## src/rtl/mastermind_score_seq.sv

```systemverilog
// rtl/mastermind_score_seq.sv - Mastermind guess scoring sequencer (exact pass, then colour pass)
// Optional MASTERMIND_HISTORY_EN keeps a per-guess {guess, exact, partial} history.
module mastermind_score_seq #(
  parameter int NUM_PEGS    = 4,
  parameter int COLOR_W     = 3,
  parameter int NUM_COLORS  = 6,
  parameter int MAX_GUESSES = 8
) (
  input  logic                          Clk,
  input  logic                          Reset_n,
  input  logic                          new_game,
  input  logic                          start,
  input  logic [NUM_PEGS*COLOR_W-1:0]   guess,
  input  logic [NUM_PEGS*COLOR_W-1:0]   answer,
  output logic                          busy,
  output logic                          done,
  output logic                          invalid,
  output logic [2:0]                    exact,
  output logic [2:0]                    partial,
  output logic [2:0]                    guess_num,
  output logic                          win,
  output logic                          lose,
  input  logic [2:0]                    hist_addr,
  output logic [NUM_PEGS*COLOR_W+5:0]   hist_data
);

  localparam int IW  = (NUM_PEGS > 1) ? $clog2(NUM_PEGS) : 1;
  localparam int CLW = $clog2(NUM_COLORS + 1);
  localparam int GW  = $clog2(MAX_GUESSES + 1);
  localparam int HW  = (MAX_GUESSES > 1) ? $clog2(MAX_GUESSES) : 1;
  localparam int PW  = NUM_PEGS * COLOR_W;

  typedef enum logic [1:0] {S_IDLE, S_EXACT, S_COLOR, S_FINISH} state_t;

  state_t              r_state, w_next;
  logic [PW-1:0]       r_g, r_a;
  logic [NUM_PEGS-1:0] r_matched;
  logic [IW-1:0]       r_idx;
  logic [CLW-1:0]      r_col;
  logic [2:0]          r_exact_cnt, r_part_cnt;
  logic [2:0]          r_exact, r_partial;
  logic [GW-1:0]       r_guess_num;
  logic                r_pending, r_done, r_invalid, r_win, r_lose;

  logic                w_start_ok, w_valid;
  logic [COLOR_W-1:0]  w_g_cur, w_a_cur;
  logic [2:0]          w_gc, w_ac, w_min;

  // A start is latched first and validated on the following edge.
  assign w_start_ok = start && !new_game && (r_state == S_IDLE) && !r_pending && !r_win && !r_lose;

  always_comb begin
    w_valid = 1'b1;
    w_g_cur = '0;
    w_a_cur = '0;
    w_gc    = '0;
    w_ac    = '0;
    for (int i = 0; i < NUM_PEGS; i++) begin
      if ((r_g[i*COLOR_W +: COLOR_W] == '0) || (r_g[i*COLOR_W +: COLOR_W] > COLOR_W'(NUM_COLORS)))
        w_valid = 1'b0;
      if (IW'(i) == r_idx) begin
        w_g_cur = r_g[i*COLOR_W +: COLOR_W];
        w_a_cur = r_a[i*COLOR_W +: COLOR_W];
      end
      if (!r_matched[i] && (r_g[i*COLOR_W +: COLOR_W] == COLOR_W'(r_col))) w_gc = w_gc + 3'd1;
      if (!r_matched[i] && (r_a[i*COLOR_W +: COLOR_W] == COLOR_W'(r_col))) w_ac = w_ac + 3'd1;
    end
    w_min = (w_gc < w_ac) ? w_gc : w_ac;
  end

  always_ff @(posedge Clk) begin
    if (!Reset_n) r_state <= S_IDLE;
    else          r_state <= w_next;
  end

  always_comb begin
    w_next = r_state;
    case (r_state)
      S_IDLE:   if (r_pending && w_valid) w_next = S_EXACT;
      S_EXACT:  if (r_idx == IW'(NUM_PEGS - 1)) w_next = S_COLOR;
      S_COLOR:  if (r_col == CLW'(NUM_COLORS)) w_next = S_FINISH;
      S_FINISH: w_next = S_IDLE;
      default:  w_next = S_IDLE;
    endcase
    if (new_game) w_next = S_IDLE;
  end

  always_ff @(posedge Clk) begin
    if (!Reset_n) begin
      r_g <= '0; r_a <= '0; r_matched <= '0; r_idx <= '0; r_col <= '0;
      r_exact_cnt <= '0; r_part_cnt <= '0; r_exact <= '0; r_partial <= '0;
      r_guess_num <= '0; r_pending <= 1'b0; r_done <= 1'b0; r_invalid <= 1'b0;
      r_win <= 1'b0; r_lose <= 1'b0;
    end else begin
      r_done <= 1'b0;
      if (new_game) begin
        r_pending   <= 1'b0;
        r_guess_num <= '0;
        r_win       <= 1'b0;
        r_lose      <= 1'b0;
        r_invalid   <= 1'b0;
      end else begin
        if (w_start_ok) begin
          r_g         <= guess;
          r_a         <= answer;
          r_matched   <= '0;
          r_exact_cnt <= '0;
          r_part_cnt  <= '0;
          r_idx       <= '0;
          r_col       <= CLW'(1);
          r_pending   <= 1'b1;
          r_invalid   <= 1'b0;
        end
        case (r_state)
          S_IDLE: begin
            if (r_pending) begin
              r_pending <= 1'b0;
              if (!w_valid) begin
                r_done    <= 1'b1;
                r_invalid <= 1'b1;
              end
            end
          end
          S_EXACT: begin
            if (w_g_cur == w_a_cur) begin
              r_exact_cnt      <= r_exact_cnt + 3'd1;
              r_matched[r_idx] <= 1'b1;
            end
            r_idx <= r_idx + IW'(1);
          end
          S_COLOR: begin
            r_part_cnt <= r_part_cnt + w_min;
            r_col      <= r_col + CLW'(1);
          end
          S_FINISH: begin
            r_done      <= 1'b1;
            r_exact     <= r_exact_cnt;
            r_partial   <= r_part_cnt;
            r_guess_num <= r_guess_num + GW'(1);
            if (r_exact_cnt == 3'(NUM_PEGS))                          r_win  <= 1'b1;
            else if ((r_guess_num + GW'(1)) == GW'(MAX_GUESSES))      r_lose <= 1'b1;
          end
          default: ;
        endcase
      end
    end
  end

`ifdef MASTERMIND_HISTORY_EN
  logic [PW+5:0] r_hist [MAX_GUESSES];

  always_ff @(posedge Clk) begin
    if (!Reset_n || new_game) begin
      for (int i = 0; i < MAX_GUESSES; i++) r_hist[i] <= '0;
    end else if (r_state == S_FINISH) begin
      r_hist[HW'(r_guess_num)] <= {r_g, r_exact_cnt, r_part_cnt};
    end
  end

  assign hist_data = r_hist[HW'(hist_addr)];
`else
  logic w_unused_hist_addr;
  assign w_unused_hist_addr = ^hist_addr;
  assign hist_data          = '0;
`endif

  assign busy      = (r_state != S_IDLE);
  assign done      = r_done;
  assign invalid   = r_invalid;
  assign exact     = r_exact;
  assign partial   = r_partial;
  assign guess_num = 3'(r_guess_num);
  assign win       = r_win;
  assign lose      = r_lose;

endmodule
```

## config.mk

```make
export PLATFORM = ihp-sg13g2
export DESIGN_NAME = mastermind_score_seq
export DESIGN_NICKNAME = d
export VERILOG_FILES = /design/src/rtl/mastermind_score_seq.sv
export SDC_FILE = /design/constraint.sdc
export NUM_CORES = 1
export LEC_CHECK = 0
export ABC_CLOCK_PERIOD_IN_PS = 2000
export BUFFER_PORTS_ARGS = -buffer_cell sg13g2_buf_2
export CORE_AREA = 18 18 126 129
export DETAILED_ROUTE_END_ITERATION = 6
export DIE_AREA = 0 0 144 147
export PLACE_DENSITY = 0.91
export SLEW_MARGIN = 20
export SYNTH_ARGS = -nofsm -noshare
export SYNTH_HDL_FRONTEND = slang
export SYNTH_SLANG_ARGS = --single-unit
```

## constraint.sdc

```tcl
create_clock -name Clk -period 2 [get_ports Clk]
set_input_delay 0.4 -clock Clk [delete_from_list [all_inputs] [get_ports Clk]]
set_output_delay 0.4 -clock Clk [all_outputs]
set_load 0.02 [all_outputs]
```

==> impl_metrics.yaml <==
routing:
  drt_iter0_drc: 264
  vias_per_cell: 5.81
  wl_um: 11900
  drt-wirelength-per-cell_um: 24.1
  route.detailed.drc: 0
  postRouteAntennaNets: 0
  vias: 2868
  dr.pass1.iters: 4
power:
  p_seq_frac: 0.672
  p_switching_w: 0.000447
  ir_drop_mv: 2.98
  p_clk_frac: 0.169
  powerDensity_nw_per_um2: 314
  p_leak_nw: 319
  p_int_w: 0.00187
  switching_share: 0.193
  combPwrFrac: 0.158
sta:
  fin_skew_ns: 0.00791
  tightest_slew_ns: 0.314
  hold_slack_ns: 0.308
  min_period_over_period: 0.950
  maxSlewHeadroom: 0.875
  fmax_mhz: 527
  min_period_ns: 1.90
  setup_violations: 0
  timing_hold_violations_final: 0
  worst_slack_ns: 0.101
  maxSlewViolCount: 0
  drv_fanout: 0
grt:
  metal3_usage: 0.102
  grt_use_metal2: 0.218
  grt_busiest_layer: "Metal2"
  grt_usage: 0.0770
  grt_antenna_before_repair: 0
  grt_max_degree: 9
  grt_pass1_vias: 2898
  use_metal4: 0.00444
  grt_pass1_wl_um: 18700
  grt-ovfl-total: 0
synthesis:
  synth_cell_types: 32
  avgSynthCellArea_um2: 17.4
  syn-cell-area_um2: 6370
  syn_inst: 366
  ys_seq_elements: 56
  ys_warn_count: 1
  seq_area_frac_synth: 0.431
setup_path:
  worstSetupEndpointType: "flop"
  critPathMaxFanout: 8
  reg2reg_depth: 11
  r2r_slack_ns: 0.10
  startpoint: "r_col[2]"
  start_kind: "flop"
  crit_end: "r_part_cnt[2]"
  required_ns: 2.12
  arrival_ns: 2.02
  criticalPathCategory: "reg -> reg"
  r2r_start: "r_col[2]"
  r2r_end: "r_part_cnt[2]"
floorplanning:
  die_area_um2: 21200
  core_area_um2: 11800
  nWellTaps: 0
  num_rows: 29
  die_w_um: 144
  die_y_um: 147
  start_util: 0.540
  io_pins: 63
clock_tree:
  clockBufferDepth: 2
  numCtsBuffers: 9
  clk_pin_slew_ns: 0.05
  worstSkewPairLatency_ns: 0.24
  cts-root-buf: "buf_4"
  htreeDepth: 3
  cts_tree: "built"
  cts_sinks: 56
worst_hold_path:
  hp-class: "reg -> reg"
  min_path_cells: 2
  worstHoldStart: "win"
placed_design:
  gp_congestion: 0.516
  hpwl_um: 9520
  post-place-ws_ns: 0.00581
  placedCellCount: 465
  portBuffers: 41
finish:
  seq_area_um2: 2740
  multi_input_area_um2: 3250
  n_antenna_cell: 0
  layoutNonFillerInstCount: 494
  fillers: 556
  layout-drive-gt1-share: 0.140
  area_growth_pct: 16.0
  final_cell_mix: "56 x dfrbpq_1, 56 x tiehi, 47 x buf_2, 32 x buf_1, 31 x xor2_1"
  fin_nets: 527
job:
  drv_cap: 0
run_status:
  status: "completed"
[metal layers]
| metal | vias up | wire [µm] |
|---|---|---|
| Metal3 | 109 | 4490 |
| Metal2 | 1254 | 6740 |
| Metal1 | 1505 | - |
| Metal5 | - | 0 |
| Metal4 | 0 | 686 |
[registers in the layout (all words and copies together) (netlist names)]
signal       count
r_pending        1
r_g             12
r_guess_num      4
r_a             12
done             1
r_state          2
r_exact_cnt      3
lose             1
invalid          1
r_idx            2
exact            3
win              1
partial          3
r_col            3
r_matched        4
r_part_cnt       3
[critical path: stages, from the launching register on]
cell      delay, ns
dfrbpq_1       0.21
buf_4          0.15
xor2_1         0.13
nor4_2         0.26
buf_1          0.14
and4_1         0.20
nand2_1        0.10
and3_1         0.12
and4_1         0.10
or4_1          0.20
or3_1          0.13
nand3_1        0.04
[stage by stage]
stage / total power, W / TNS, ns / util / area, µm²
2_1_floorplan: 0.00182 / 0 / - / 6890
3_3_place_gp: 0.00187 / 0 / 0.602 / 7090
3_5_place_dp: 0.00189 / 0 / 0.602 / 7090
4_1_cts: 0.00228 / 0 / 0.614 / 7240
5_1_grt: 0.00240 / -0.0593 / 0.627 / 7390
6_report: 0.00232 / 0 / 0.627 / 7390
[kinds of logic after synthesis]
group           synth area share
simple gates               0.247
flops                      0.431
xor+xnor                  0.0958
compound gates            0.0618
buf+inv                   0.0579
mux                        0.104
other cells              0.00228
[Yosys cell counts]
library cell / number / area [µm²]
dfrbpq_1: 56 / 2740
buf_1: 32 / 232
xor2_1: 31 / 450
nor2_1: 28 / 203
and2_1: 27 / 245
mux2_1: 24 / 435
nand2_1: 22 / 160
a21oi_1: 15 / 136
o21ai_1: 15 / 136
nand3_1: 13 / 118
nor3_1: 13 / 118
xnor2_1: 11 / 160
nor4_2: 9 / 196
nand2b_1: 7 / 63.5
nand4_1: 7 / 76.2
and3_1: 6 / 76.2
mux4_1: 6 / 229
a221oi_1: 5 / 72.6
nor4_1: 5 / 54.4
and4_1: 4 / 58.1
inv_1: 4 / 21.8
nand3b_1: 4 / 50.8
or2_1: 4 / 36.3
or3_1: 4 / 50.8
or4_1: 4 / 58.1
a21o_1: 3 / 38.1
buf_16: 2 / 90.7
a22oi_1: 1 / 10.8
buf_8: 1 / 23.6
nor2b_1: 1 / 9.07
tiehi: 1 / 7.26
tielo: 1 / 7.26
[what timing repair did]
| item | CTS | global route |
|---|---|---|
| pin swaps | 1 | 8 |
| setup buffers | 2 | 18 |
| gates resized for setup | 0 | 2 |
| endpoints found under the setup margin | 1 | 2 |
| hold buffers | 0 | 0 |
[area by class of cell]
| type | count | share of cell area |
|---|---|---|
| clock buffer | 9 | 0.0177 |
| inverter | 4 | 0.00295 |
| tie | 74 | 0.0727 |
| sequential | 56 | 0.371 |
| multi-input combinational | 269 | 0.440 |
| timing repair buffer | 82 | 0.0951 |
[worst min path at each step]
stage,endpoint,slack (ns)
floorplan,exact[2],0.27
global placement,exact[2],0.29
detailed placement,win,0.29
CTS,win,0.31
global route,win,0.33
finish,win,0.31
[power by group through the flow]
stage               Clock (W)  Combinational (W)  Sequential (W)
global placement            0           0.000296         0.00158
CTS                  0.000402           0.000315         0.00156
finish               0.000393           0.000367         0.00156
floorplan                   0           0.000248         0.00157
global route         0.000440           0.000404         0.00156
detailed placement          0           0.000310         0.00158
Power figures use the tool's default switching activity.
